===== src/rtl/permutation_inverse_iter.sv =====
// Iterative inverse ASCON permutation: one inverse round p^-1 = pc^-1 o ps^-1 o pl^-1
// per clock, round index counting down from 11 to 12-N.
module permutation_inverse_iter (
    input  logic         clock_i,
    input  logic         reset_i,
    input  logic         start_i,
    input  logic [3:0]   nb_rounds_i,
    input  logic [319:0] state_i,
    output logic [319:0] state_o,
    output logic         busy_o,
    output logic         done_o
);

    localparam int unsigned WORD_W  = 64;
    localparam int unsigned STATE_W = 5 * WORD_W;
    localparam int unsigned RND_W   = 4;

    // Inverse of the ASCON 5-bit S-box, index {x0,x1,x2,x3,x4} with x0 as MSB.
    localparam logic [4:0] SBOX_INV [32] = '{
        5'd20, 5'd26, 5'd7,  5'd13, 5'd0,  5'd9,  5'd14, 5'd18,
        5'd10, 5'd6,  5'd29, 5'd1,  5'd25, 5'd21, 5'd19, 5'd30,
        5'd24, 5'd22, 5'd11, 5'd17, 5'd3,  5'd5,  5'd28, 5'd31,
        5'd23, 5'd27, 5'd4,  5'd8,  5'd15, 5'd12, 5'd16, 5'd2
    };

    typedef enum logic [1:0] {
        IDLE = 2'd0,
        RUN  = 2'd1,
        DONE = 2'd2
    } fsm_t;

    fsm_t                 fsm_q;
    fsm_t                 fsm_d;
    logic [STATE_W-1:0]   state_d;
    logic [RND_W-1:0]     rnd_q;
    logic [RND_W-1:0]     rnd_d;
    logic [RND_W-1:0]     last_q;
    logic [RND_W-1:0]     last_d;
    logic [RND_W-1:0]     nb_san_c;

    // Right-rotate a 64-bit word.
    function automatic logic [WORD_W-1:0] rotr64(input logic [WORD_W-1:0] x, input logic [5:0] n);
        logic [2*WORD_W-1:0] d;
        d = {x, x} >> n;
        return d[WORD_W-1:0];
    endfunction

    // Inverse linear layer: product of L^(2^j), j=0..5, which equals L^-1 since L^64 = I.
    // A zero rotation XORs y with itself, kept deliberately.
    function automatic logic [WORD_W-1:0] pl_inv_word(input logic [WORD_W-1:0] x,
                                                      input int unsigned a,
                                                      input int unsigned b);
        logic [WORD_W-1:0] y;
        y = x;
        for (int unsigned j = 0; j < 6; j++) begin
            y = y ^ rotr64(y, 6'((a << j) % 64)) ^ rotr64(y, 6'((b << j) % 64));
        end
        return y;
    endfunction

    // One full inverse round for round index r.
    function automatic logic [STATE_W-1:0] pinv(input logic [STATE_W-1:0] s, input logic [RND_W-1:0] r);
        logic [WORD_W-1:0] w [5];
        logic [WORD_W-1:0] y [5];
        logic [4:0]        idx;
        logic [4:0]        o;
        for (int unsigned i = 0; i < 5; i++) begin
            w[i] = s[STATE_W-1-WORD_W*i -: WORD_W];
        end
        w[0] = pl_inv_word(w[0], 19, 28);
        w[1] = pl_inv_word(w[1], 61, 39);
        w[2] = pl_inv_word(w[2], 1, 6);
        w[3] = pl_inv_word(w[3], 10, 17);
        w[4] = pl_inv_word(w[4], 7, 41);
        for (int unsigned k = 0; k < WORD_W; k++) begin
            idx = {w[0][k], w[1][k], w[2][k], w[3][k], w[4][k]};
            o   = SBOX_INV[idx];
            y[0][k] = o[4];
            y[1][k] = o[3];
            y[2][k] = o[2];
            y[3][k] = o[1];
            y[4][k] = o[0];
        end
        y[2] = y[2] ^ {56'h0, 4'(4'd15 - r), r};
        return {y[0], y[1], y[2], y[3], y[4]};
    endfunction

    // Out-of-range round counts (0, 13..15) run the full 12 rounds.
    always_comb begin
        nb_san_c = nb_rounds_i;
        if ((nb_rounds_i == 4'd0) || (nb_rounds_i > 4'd12)) begin
            nb_san_c = 4'd12;
        end
    end

    // Next-state, datapath and round-counter logic.
    always_comb begin
        fsm_d   = fsm_q;
        state_d = state_o;
        rnd_d   = rnd_q;
        last_d  = last_q;
        unique case (fsm_q)
            IDLE: begin
                if (start_i) begin
                    state_d = state_i;
                    rnd_d   = 4'd11;
                    last_d  = 4'(4'd12 - nb_san_c);
                    fsm_d   = RUN;
                end
            end
            RUN: begin
                state_d = pinv(state_o, rnd_q);
                if (rnd_q == last_q) begin
                    fsm_d = DONE;
                end else begin
                    rnd_d = 4'(rnd_q - 4'd1);
                end
            end
            DONE: begin
                fsm_d = IDLE;
            end
            default: begin
                fsm_d = IDLE;
            end
        endcase
    end

    // State register; busy/done are registered decodes of the next FSM state.
    always_ff @(posedge clock_i) begin
        if (reset_i) begin
            fsm_q   <= IDLE;
            state_o <= '0;
            rnd_q   <= '0;
            last_q  <= '0;
            busy_o  <= 1'b0;
            done_o  <= 1'b0;
        end else begin
            fsm_q   <= fsm_d;
            state_o <= state_d;
            rnd_q   <= rnd_d;
            last_q  <= last_d;
            busy_o  <= (fsm_d == RUN);
            done_o  <= (fsm_d == DONE);
        end
    end

endmodule

===== config.mk =====
export PLATFORM = ihp-sg13g2
export DESIGN_NAME = permutation_inverse_iter
export DESIGN_NICKNAME = d
export VERILOG_FILES = /design/src/rtl/permutation_inverse_iter.sv
export SDC_FILE = /design/constraint.sdc
export NUM_CORES = 2
export LEC_CHECK = 0
export ABC_AREA = 0
export BUFFER_PORTS_ARGS = -buffer_cell sg13g2_buf_2
export CAP_MARGIN = 5
export CORE_ASPECT_RATIO = 0.8
export CORE_MARGIN = 18
export CORE_UTILIZATION = 55
export DETAILED_ROUTE_END_ITERATION = 16
export PLACE_DENSITY_LB_ADDON = 0.25
export SYNTH_ARGS = -nofsm -noshare
export SYNTH_HDL_FRONTEND = slang
export SYNTH_SLANG_ARGS = --single-unit

===== constraint.sdc =====
create_clock -name clock_i -period 3.5 [get_ports clock_i]
set_clock_uncertainty 0.05 [all_clocks]
set_input_delay 0.7 -clock clock_i [delete_from_list [all_inputs] [get_ports clock_i]]
set_output_delay 0.7 -clock clock_i [all_outputs]
set_load 0.05 [all_outputs]

===== ihp-sg13g2_excerpts/config.mk =====
# Excerpt of ihp-sg13g2/config.mk
# The design's config.mk overrides what is set with ?=.
export DONT_USE_CELLS += \
sg13g2_lgcp_1 \
sg13g2_sighold \
sg13g2_slgcp_1 \
sg13g2_dfrbp_2
export CORE_MARGIN ?= 17.5
export PLACE_DENSITY ?= 0.65
export MIN_ROUTING_LAYER    ?= Metal2
export MAX_ROUTING_LAYER    ?= Metal5

===== ihp-sg13g2_excerpts/tech.lef =====
# Excerpt of ihp-sg13g2/lef/sg13g2_tech.lef
LAYER Metal1
  TYPE ROUTING ;
  DIRECTION HORIZONTAL ;
  PITCH 0.42 ;
  WIDTH 0.16 ;
END Metal1
LAYER Metal2
  TYPE ROUTING ;
  DIRECTION VERTICAL ;
  PITCH 0.48 ;
  WIDTH 0.20 ;
END Metal2
LAYER Metal3
  TYPE ROUTING ;
  DIRECTION HORIZONTAL ;
  PITCH 0.42 ;
  WIDTH 0.20 ;
END Metal3
LAYER Metal4
  TYPE ROUTING ;
  DIRECTION VERTICAL ;
  PITCH 0.48 ;
  WIDTH 0.20 ;
END Metal4
LAYER Metal5
  TYPE ROUTING ;
  DIRECTION HORIZONTAL ;
  PITCH 0.42 ;
  WIDTH 0.20 ;
END Metal5
# Excerpt of ihp-sg13g2/lef/sg13g2_stdcell.lef
SITE CoreSite
  CLASS CORE ;
  SIZE 0.48 BY 3.78 ;
END CoreSite

===== ihp-sg13g2_excerpts/setRC.tcl =====
# Excerpt of ihp-sg13g2/setRC.tcl
# kohm/um and pF/um, for estimates until the routed wires are extracted.
set_layer_rc -layer Metal2 -resistance 2.53519E-03 -capacitance 1.69121E-04
set_layer_rc -layer Metal3 -resistance 1.54329E-03 -capacitance 1.82832E-04
set_layer_rc -layer Metal4 -resistance 6.31424E-04 -capacitance 1.66454E-04
set_layer_rc -layer Metal5 -resistance 6.84051E-04 -capacitance 8.57431E-05
set_wire_rc -signal -resistance 2.07259E-03 -capacitance 1.73072E-04
set_wire_rc -clock -resistance 2.48603E-03 -capacitance 1.44812E-04

===== ihp-sg13g2_excerpts/cells.lib =====
/* An excerpt, not the whole library; the values are those that the flow read. It holds, for a
   selection of cell families, the type with the most total area after synthesis. Some cells of the
   worst setup path after layout are included. Some of that path's arcs have their delay table, in
   full. Further tables are examples, with their first few index points only. Everything else is
   left out. */
/* ihp-sg13g2/lib/sg13g2_stdcell_typ_1p20V_25C.lib */
library (sg13g2_stdcell_typ_1p20V_25C) {
  delay_model : table_lookup;
  capacitive_load_unit (1,pf);
  leakage_power_unit : "1pW";
  time_unit : "1ns";
  voltage_unit : "1V";
  input_threshold_pct_fall : 50;
  input_threshold_pct_rise : 50;
  nom_temperature : 25;
  nom_voltage : 1.2;
  output_threshold_pct_fall : 50;
  output_threshold_pct_rise : 50;
  slew_lower_threshold_pct_fall : 20;
  slew_lower_threshold_pct_rise : 20;
  slew_upper_threshold_pct_fall : 80;
  slew_upper_threshold_pct_rise : 80;
  operating_conditions (sg13g2_stdcell_typ_1p20V_25C) {
    process : 1;
    temperature : 25;
    voltage : 1.2;
  }
  power_lut_template (POWER_7x7ds1) {
    variable_1 : input_transition_time;
    variable_2 : total_output_net_capacitance;
  }
  lu_table_template (TIMING_DELAY_7x7ds1) {
    variable_1 : input_net_transition;
    variable_2 : total_output_net_capacitance;
  }
  cell (sg13g2_a21oi_1) {
    area : 9.072;
    cell_leakage_power : 114.477;
    pin (Y) {
      direction : "output";
      function : "!((A1*A2)+B1)";
    }
    pin (A1) {
      direction : "input";
      capacitance : 0.00301392;
    }
    pin (A2) {
      direction : "input";
      capacitance : 0.00304949;
    }
    pin (B1) {
      direction : "input";
      capacitance : 0.00287829;
    }
  }
  cell (sg13g2_buf_1) {
    area : 7.2576;
    pin (X) {
      direction : "output";
      function : "A";
      timing () {
        related_pin : "A";
        timing_sense : positive_unate;
        timing_type : combinational;
        cell_fall (TIMING_DELAY_7x7ds1) {
          index_1 ("0.0186, 0.0966, 0.174, 0.3294, 0.6408, 1.263, 2.5074");
          index_2 ("0.001, 0.0234, 0.039, 0.0648, 0.108, 0.18, 0.3");
          values ( \
            "0.0526983, 0.107891, 0.142774, 0.200168, 0.296146, 0.455843, 0.722237", \
            "0.0854813, 0.142136, 0.177085, 0.234525, 0.330515, 0.491617, 0.756459", \
            "0.105421, 0.163464, 0.198522, 0.256115, 0.352066, 0.511884, 0.778005", \
            "0.132725, 0.194589, 0.229552, 0.287209, 0.383192, 0.54323, 0.809102", \
            "0.16867, 0.237272, 0.27227, 0.32979, 0.425438, 0.585066, 0.851331", \
            "0.212305, 0.292907, 0.329177, 0.387075, 0.482603, 0.641712, 0.908017", \
            "0.262584, 0.362418, 0.402889, 0.463657, 0.559591, 0.719389, 0.985341" \
          );
        }
      }
    }
    pin (A) {
      direction : "input";
      capacitance : 0.00226339;
    }
  }
  cell (sg13g2_dfrbpq_1) {
    area : 48.9888;
    cell_leakage_power : 510.516;
    pin (Q) {
      direction : "output";
      function : "IQ";
    }
    pin (CLK) {
      direction : "input";
      capacitance : 0.00276968;
    }
    pin (D) {
      direction : "input";
      capacitance : 0.00141962;
    }
    pin (RESET_B) {
      direction : "input";
      capacitance : 0.00508666;
    }
    ff (IQ,IQN) {
      clear : "RESET_B'";
      clocked_on : "CLK";
      next_state : "D";
    }
  }
  cell (sg13g2_nand2_1) {
    area : 7.2576;
    cell_leakage_power : 81.2456;
    pin (Y) {
      direction : "output";
      function : "!(A*B)";
    }
    pin (A) {
      direction : "input";
      capacitance : 0.00288593;
    }
    pin (B) {
      direction : "input";
      capacitance : 0.00297812;
    }
  }
  cell (sg13g2_nor3_2) {
    area : 16.3296;
    pin (Y) {
      direction : "output";
      function : "!(A+B+C)";
      timing () {
        related_pin : "B";
        timing_sense : negative_unate;
        timing_type : combinational;
        cell_rise (TIMING_DELAY_7x7ds1) {
          index_1 ("0.0186, 0.0966, 0.174, 0.3294, 0.6408, 1.263, 2.5074");
          index_2 ("0.001, 0.0468, 0.078, 0.1296, 0.216, 0.36, 0.6");
          values ( \
            "0.0646975, 0.269395, 0.406645, 0.633352, 1.01275, 1.64505, 2.69874", \
            "0.0892436, 0.298488, 0.43628, 0.663492, 1.04352, 1.67575, 2.72967", \
            "0.103805, 0.324675, 0.46273, 0.689967, 1.07028, 1.70316, 2.75697", \
            "0.121817, 0.374676, 0.516109, 0.744561, 1.12484, 1.75806, 2.81241", \
            "0.144463, 0.459076, 0.61494, 0.853322, 1.23753, 1.87139, 2.92623", \
            "0.178861, 0.584793, 0.771326, 1.04058, 1.44919, 2.09473, 3.1501", \
            "0.233236, 0.762208, 1.00207, 1.33103, 1.8054, 2.50736, 3.5984" \
          );
        }
      }
    }
    pin (A) {
      direction : "input";
      capacitance : 0.00575969;
    }
    pin (B) {
      direction : "input";
      capacitance : 0.0057518;
    }
    pin (C) {
      direction : "input";
      capacitance : 0.00557185;
    }
  }
  cell (sg13g2_o21ai_1) {
    area : 9.072;
    cell_leakage_power : 126.64;
    pin (Y) {
      direction : "output";
      function : "!((A1+A2)*B1)";
    }
    pin (A1) {
      direction : "input";
      capacitance : 0.00337155;
    }
    pin (A2) {
      direction : "input";
      capacitance : 0.0033406;
    }
    pin (B1) {
      direction : "input";
      capacitance : 0.00320963;
    }
  }
  cell (sg13g2_xnor2_1) {
    area : 14.5152;
    cell_leakage_power : 194.767;
    pin (Y) {
      direction : "output";
      function : "!(A^B)";
      internal_power () {
        related_pin : "B";
        rise_power (POWER_7x7ds1) {
          index_1 ("0.0186, 0.0966, 0.174");
          index_2 ("0.001, 0.0234");
          values ( \
            "0.00795466, 0.0079216", \
            "0.00761747, 0.00777512", \
            "0.00762305, 0.00778906" \
          );
        }
      }
    }
    pin (A) {
      direction : "input";
      capacitance : 0.00562179;
    }
    pin (B) {
      direction : "input";
      capacitance : 0.00508831;
    }
  }
}

Cells and area after synthesis, for the excerpt's cell types
Instances and area: xnor2_1 (number 2200, area of all instances 31933.4 um^2); dfrbpq_1 (number 330, area of all instances 16166.3 um^2); a21oi_1 (number 632, area of all instances 5733.5 um^2); o21ai_1 (number 495, area of all instances 4490.6 um^2); nand2_1 (number 602, area of all instances 4369.1 um^2); buf_1 (number 577, area of all instances 4187.6 um^2); nor3_2 (number 4, area of all instances 65.3 um^2); types not in the excerpt (32) (number 3123, area of all instances 34099.1 um^2); total (number 7963, area of all instances 101045.0 um^2).

Slew, load and delay along the final worst setup path
With extracted wires. A load is pins plus wire; the timer also models wire resistance, so a delay can differ from the table's value at that load.

Kind: register -> register. Launch clock arrival: 0.3111 ns.

Arc by arc: dfrbpq_1 (pins CLK->Q, edge in and out rise->rise, input wire delay 0.0000 ns, input slew 0.0310 ns, load 0.0740 pF, cell delay 0.3650 ns); xnor2_1 (pins A->Y, edge in and out rise->rise, input wire delay 0.0060 ns, input slew 0.3019 ns, load 0.0066 pF, cell delay 0.1682 ns); xnor2_1 (pins A->Y, edge in and out rise->rise, input wire delay 0.0001 ns, input slew 0.1131 ns, load 0.0268 pF, cell delay 0.2438 ns); xor2_1 (pins B->X, edge in and out rise->rise, input wire delay 0.0003 ns, input slew 0.2725 ns, load 0.0248 pF, cell delay 0.2858 ns); xor2_1 (pins A->X, edge in and out rise->rise, input wire delay 0.0005 ns, input slew 0.2354 ns, load 0.0233 pF, cell delay 0.2797 ns); xor2_1 (pins B->X, edge in and out rise->rise, input wire delay 0.0002 ns, input slew 0.2264 ns, load 0.0071 pF, cell delay 0.1735 ns); xnor2_1 (pins A->Y, edge in and out rise->rise, input wire delay 0.0000 ns, input slew 0.0974 ns, load 0.0076 pF, cell delay 0.1245 ns); xnor2_1 (pins B->Y, edge in and out rise->rise, input wire delay 0.0001 ns, input slew 0.1024 ns, load 0.0166 pF, cell delay 0.1753 ns); xnor2_1 (pins A->Y, edge in and out rise->rise, input wire delay 0.0002 ns, input slew 0.1700 ns, load 0.0063 pF, cell delay 0.1405 ns); xnor2_1 (pins B->Y, edge in and out rise->rise, input wire delay 0.0000 ns, input slew 0.0928 ns, load 0.0195 pF, cell delay 0.1900 ns); xnor2_1 (pins A->Y, edge in and out rise->rise, input wire delay 0.0004 ns, input slew 0.1936 ns, load 0.0042 pF, cell delay 0.1390 ns); buf_2 (pins A->X, edge in and out rise->rise, input wire delay 0.0000 ns, input slew 0.0988 ns, load 0.0265 pF, cell delay 0.1335 ns); buf_1 (pins A->X, edge in and out rise->rise, input wire delay 0.0008 ns, input slew 0.0652 ns, load 0.0238 pF, cell delay 0.1363 ns); nor2_2 (pins A->Y, edge in and out rise->fall, input wire delay 0.0004 ns, input slew 0.1032 ns, load 0.0066 pF, cell delay 0.0611 ns); buf_1 (pins A->X, edge in and out fall->fall, input wire delay 0.0000 ns, input slew 0.0368 ns, load 0.0077 pF, cell delay 0.0769 ns); a21oi_1 (pins B1->Y, edge in and out fall->rise, input wire delay 0.0000 ns, input slew 0.0332 ns, load 0.0056 pF, cell delay 0.0772 ns); a21o_1 (pins A2->X, edge in and out rise->rise, input wire delay 0.0000 ns, input slew 0.0728 ns, load 0.0037 pF, cell delay 0.1165 ns); nor3_1 (pins C->Y, edge in and out rise->fall, input wire delay 0.0000 ns, input slew 0.0346 ns, load 0.0187 pF, cell delay 0.0711 ns); nor3_2 (pins B->Y, edge in and out fall->rise, input wire delay 0.0005 ns, input slew 0.1105 ns, load 0.0435 pF, cell delay 0.2871 ns).

Data arrival time: 3.5681 ns. Data required time: 3.5617 ns. Path slack: -0.0064 ns.

==> flow_summary.json <==
{
  "drv_slew": 0,
  "synth_area_per_cell_sq_um": 12.7,
  "top_layer": "Metal5",
  "synth_top_area_share_pct": 31.6,
  "timing.rr.start": "state_o[243]",
  "totalWireLength_um": 377000,
  "initial_core_util_pct": 55.3,
  "place_congestion": 0.697,
  "endpoint_kind": "register",
  "r2r_end": "state_o[50]",
  "path_cells": "xnor2_1, xnor2_1, xor2_1, xor2_1, xor2_1, xnor2_1, xnor2_1, xnor2_1, xnor2_1, xnor2_1, buf_2, buf_1, nor2_2, buf_1, a21oi_1, a21o_1, nor3_1, nor3_2",
  "hold_path.class": "reg2reg",
  "fp.dieArea_sq_um": 216000,
  "grt_max_degree": 9,
  "drt-pass1-iter-count": 5,
  "rrSetupSlack_ns": -0.006,
  "wl_metal4_um": 53500,
  "slowest_stage": "dfrbpq_1",
  "syn-cell-area_sq_um": 101000,
  "pin_count": 649,
  "yosysUniqueCellTypes": 39,
  "numCtsBuffers": 51,
  "drt-metal2-wl_um": 147000,
  "fin_setup_tns_ns": -0.00692,
  "grt_pass1_wl_um": 507000,
  "setup_ws_ns": -0.00640,
  "drt-vias-per-instance": 6.59,
  "portBuffers": 648,
  "rows": 101,
  "die_w_um": 515,
  "crit_family": "XOR/XNOR gates",
  "clock-sinks": 330,
  "yosysMostFrequentCell": "xnor2_1",
  "ys.flop_type": "dfrbpq_1",
  "fin_crit_sh_pct": 100,
  "die_h_um": 419,
  "tightest_slew_ns": 0.830,
  "taps": 0,
  "violations": "setup timing",
  "yosys-top-cells-area": "xnor2_1, dfrbpq_1, xor2_1",
  "rsz0062_at_grt": "yes",
  "grt_pass1_vias": 57900,
  "cp_common_cell": "xnor2_1",
  "synth_seq_cells": 330,
  "synthTopCellsByCount": "xnor2_1, xor2_1, a21oi_1",
  "ff2ff_path_depth": 18,
  "worstPathArrival_ns": 3.57,
  "crit_start": "state_o[243]",
  "wl_per_cell_um": 39.3,
  "drtIter0Drc": 7062,
  "overflow": 0,
  "crit_buf_inv": 3,
  "setup_violations": 2,
  "drive_above_1_share_pct": 11.7,
  "drv_fanout": 0,
  "clockBufferDepth": 3,
  "metal3_length_um": 165000,
  "clock_latency_ns": 0.32,
  "final_nets": 9931,
  "slew_headroom_pct": 66.9,
  "core_sq_um": 183000,
  "hold_viol": 0,
  "h-tree-depth": 3,
  "endpoint": "state_o[50]",
  "vias": 63300,
  "synth_largest_area_cell": "xnor2_1",
  "hold_start": "last_q[0]",
  "dp_cells": 9328,
  "area_growth_pct": 16.3,
  "dp_hpwl_um": 328000,
  "postCtsHoldBufs": 0,
  "synth_warnings": 1,
  "cts_tree": "done",
  "drv_cap": 0,
  "cp_max_fo": 5,
  "path_depth": 18,
  "worstPathRequired_ns": 3.56,
  "path_class": "reg2reg",
  "fmax_ghz": 0.285,
  "ant_nets": 0,
  "cp-start-kind": "register",
  "instances_no_fill": 9611,
  "antenna_found_initial": 7,
  "cts-root-buf": "buf_16",
  "yosysSeqAreaShare_pct": 16.0,
  "clk_pin_slew_worst_paths_ns": 0.03,
  "syn-instance-count": 7963,
  "grt_usage_pct": 21.4,
  "status": "finished, violations left",
  "crit_path_max_incr_delay_ns": 0.37,
  "drc": 0,
  "fin_crit_ns": 3.51
}
## how the worst min path moves through the flow
stage / to / slack, ns / depth (start not counted)
2_1_floorplan: last_q[0] / 0.23 / 2
3_3_place_gp: last_q[2] / 0.26 / 2
3_5_place_dp: last_q[0] / 0.26 / 2
4_1_cts: last_q[0] / 0.27 / 2
5_1_grt: last_q[2] / 0.29 / 2
6_report: last_q[0] / 0.27 / 2
## cell usage in the layout, fill, tap and decap left out, types with 46 or more instances in the layout
cell      count
inv_1       166
buf_2       864
a221oi_1    161
mux2_1      170
nand3_1     109
a22oi_1     115
xor2_1      661
and2_1      130
buf_1      1190
nand2_1     602
or2_1        57
nand2b_1    201
nor2b_1      64
buf_4        46
o21ai_1     495
buf_8        96
buf_16       58
dfrbpq_1    304
xnor2_1    2200
tiehi       330
nor2_1      575
a21o_1      100
nor3_1      148
a21oi_1     630
## flip-flops by register name (all words and copies together), names as in the netlist
name,cells
rnd_q,4
fsm_q,2
last_q,4
state_o,320
## cell type report
| class | instances | area (sq um) |
|---|---|---|
| clock buffer | 58 | 2630 |
| sequential | 330 | 16200 |
| antenna | 2 | 10.9 |
| inverter | 172 | 947 |
| timing repair buffer | 2196 | 19400 |
| multi-input combinational | 6523 | 76000 |
| fill | 9647 | 65100 |
| tie | 330 | 2400 |
## cells by family after synthesis
family / count (synthesis) / synth area share (%)
compound gates: 1507 / 15.0
simple gates: 1985 / 16.0
buf+inv: 1109 / 8.87
other cells: 1 / 0.00718
xor+xnor: 2861 / 41.1
flops: 330 / 16.0
mux: 170 / 3.05
## worst min-delay path, delay by kind of cell, from the launching register on
kind / cells / cell delay (ns)
AND/OR/NAND/NOR: 1 / 0.04
flip-flops: 1 / 0.18
AO/OA/AOI/OAI: 1 / 0.06
## layer usage
| metal | vias up | global-route usage, % |
|---|---|---|
| Metal1 | 28800 | - |
| Metal2 | 29300 | 45.1 |
| Metal3 | 4795 | 34.8 |
| Metal4 | 416 | 5.12 |
| Metal5 | - | 1.84 |
## metrics by stage
| step | instance area (sq um) | hold WS [ns] | util [%] | worst slack [ns] |
|---|---|---|---|---|
| floorplan | 103000 | 0.233 | - | 0.531 |
| global placement | 113000 | 0.259 | 61.9 | -0.309 |
| detailed placement | 113000 | 0.264 | 61.9 | -0.369 |
| CTS | 116000 | 0.271 | 63.4 | -0.116 |
| global route | 118000 | 0.293 | 64.3 | -0.0793 |
| finish | 118000 | 0.267 | 64.3 | -0.00640 |
## timing repair
item / in CTS / in global routing
pin swaps: 11 / 125
gates resized for setup: 2 / 30
setup buffers: 12 / 211
setup endpoints to repair: 16 / 150
Power is not shown: default switching activity piles up to over one toggle a cycle in this logic, so the estimate is an artifact.
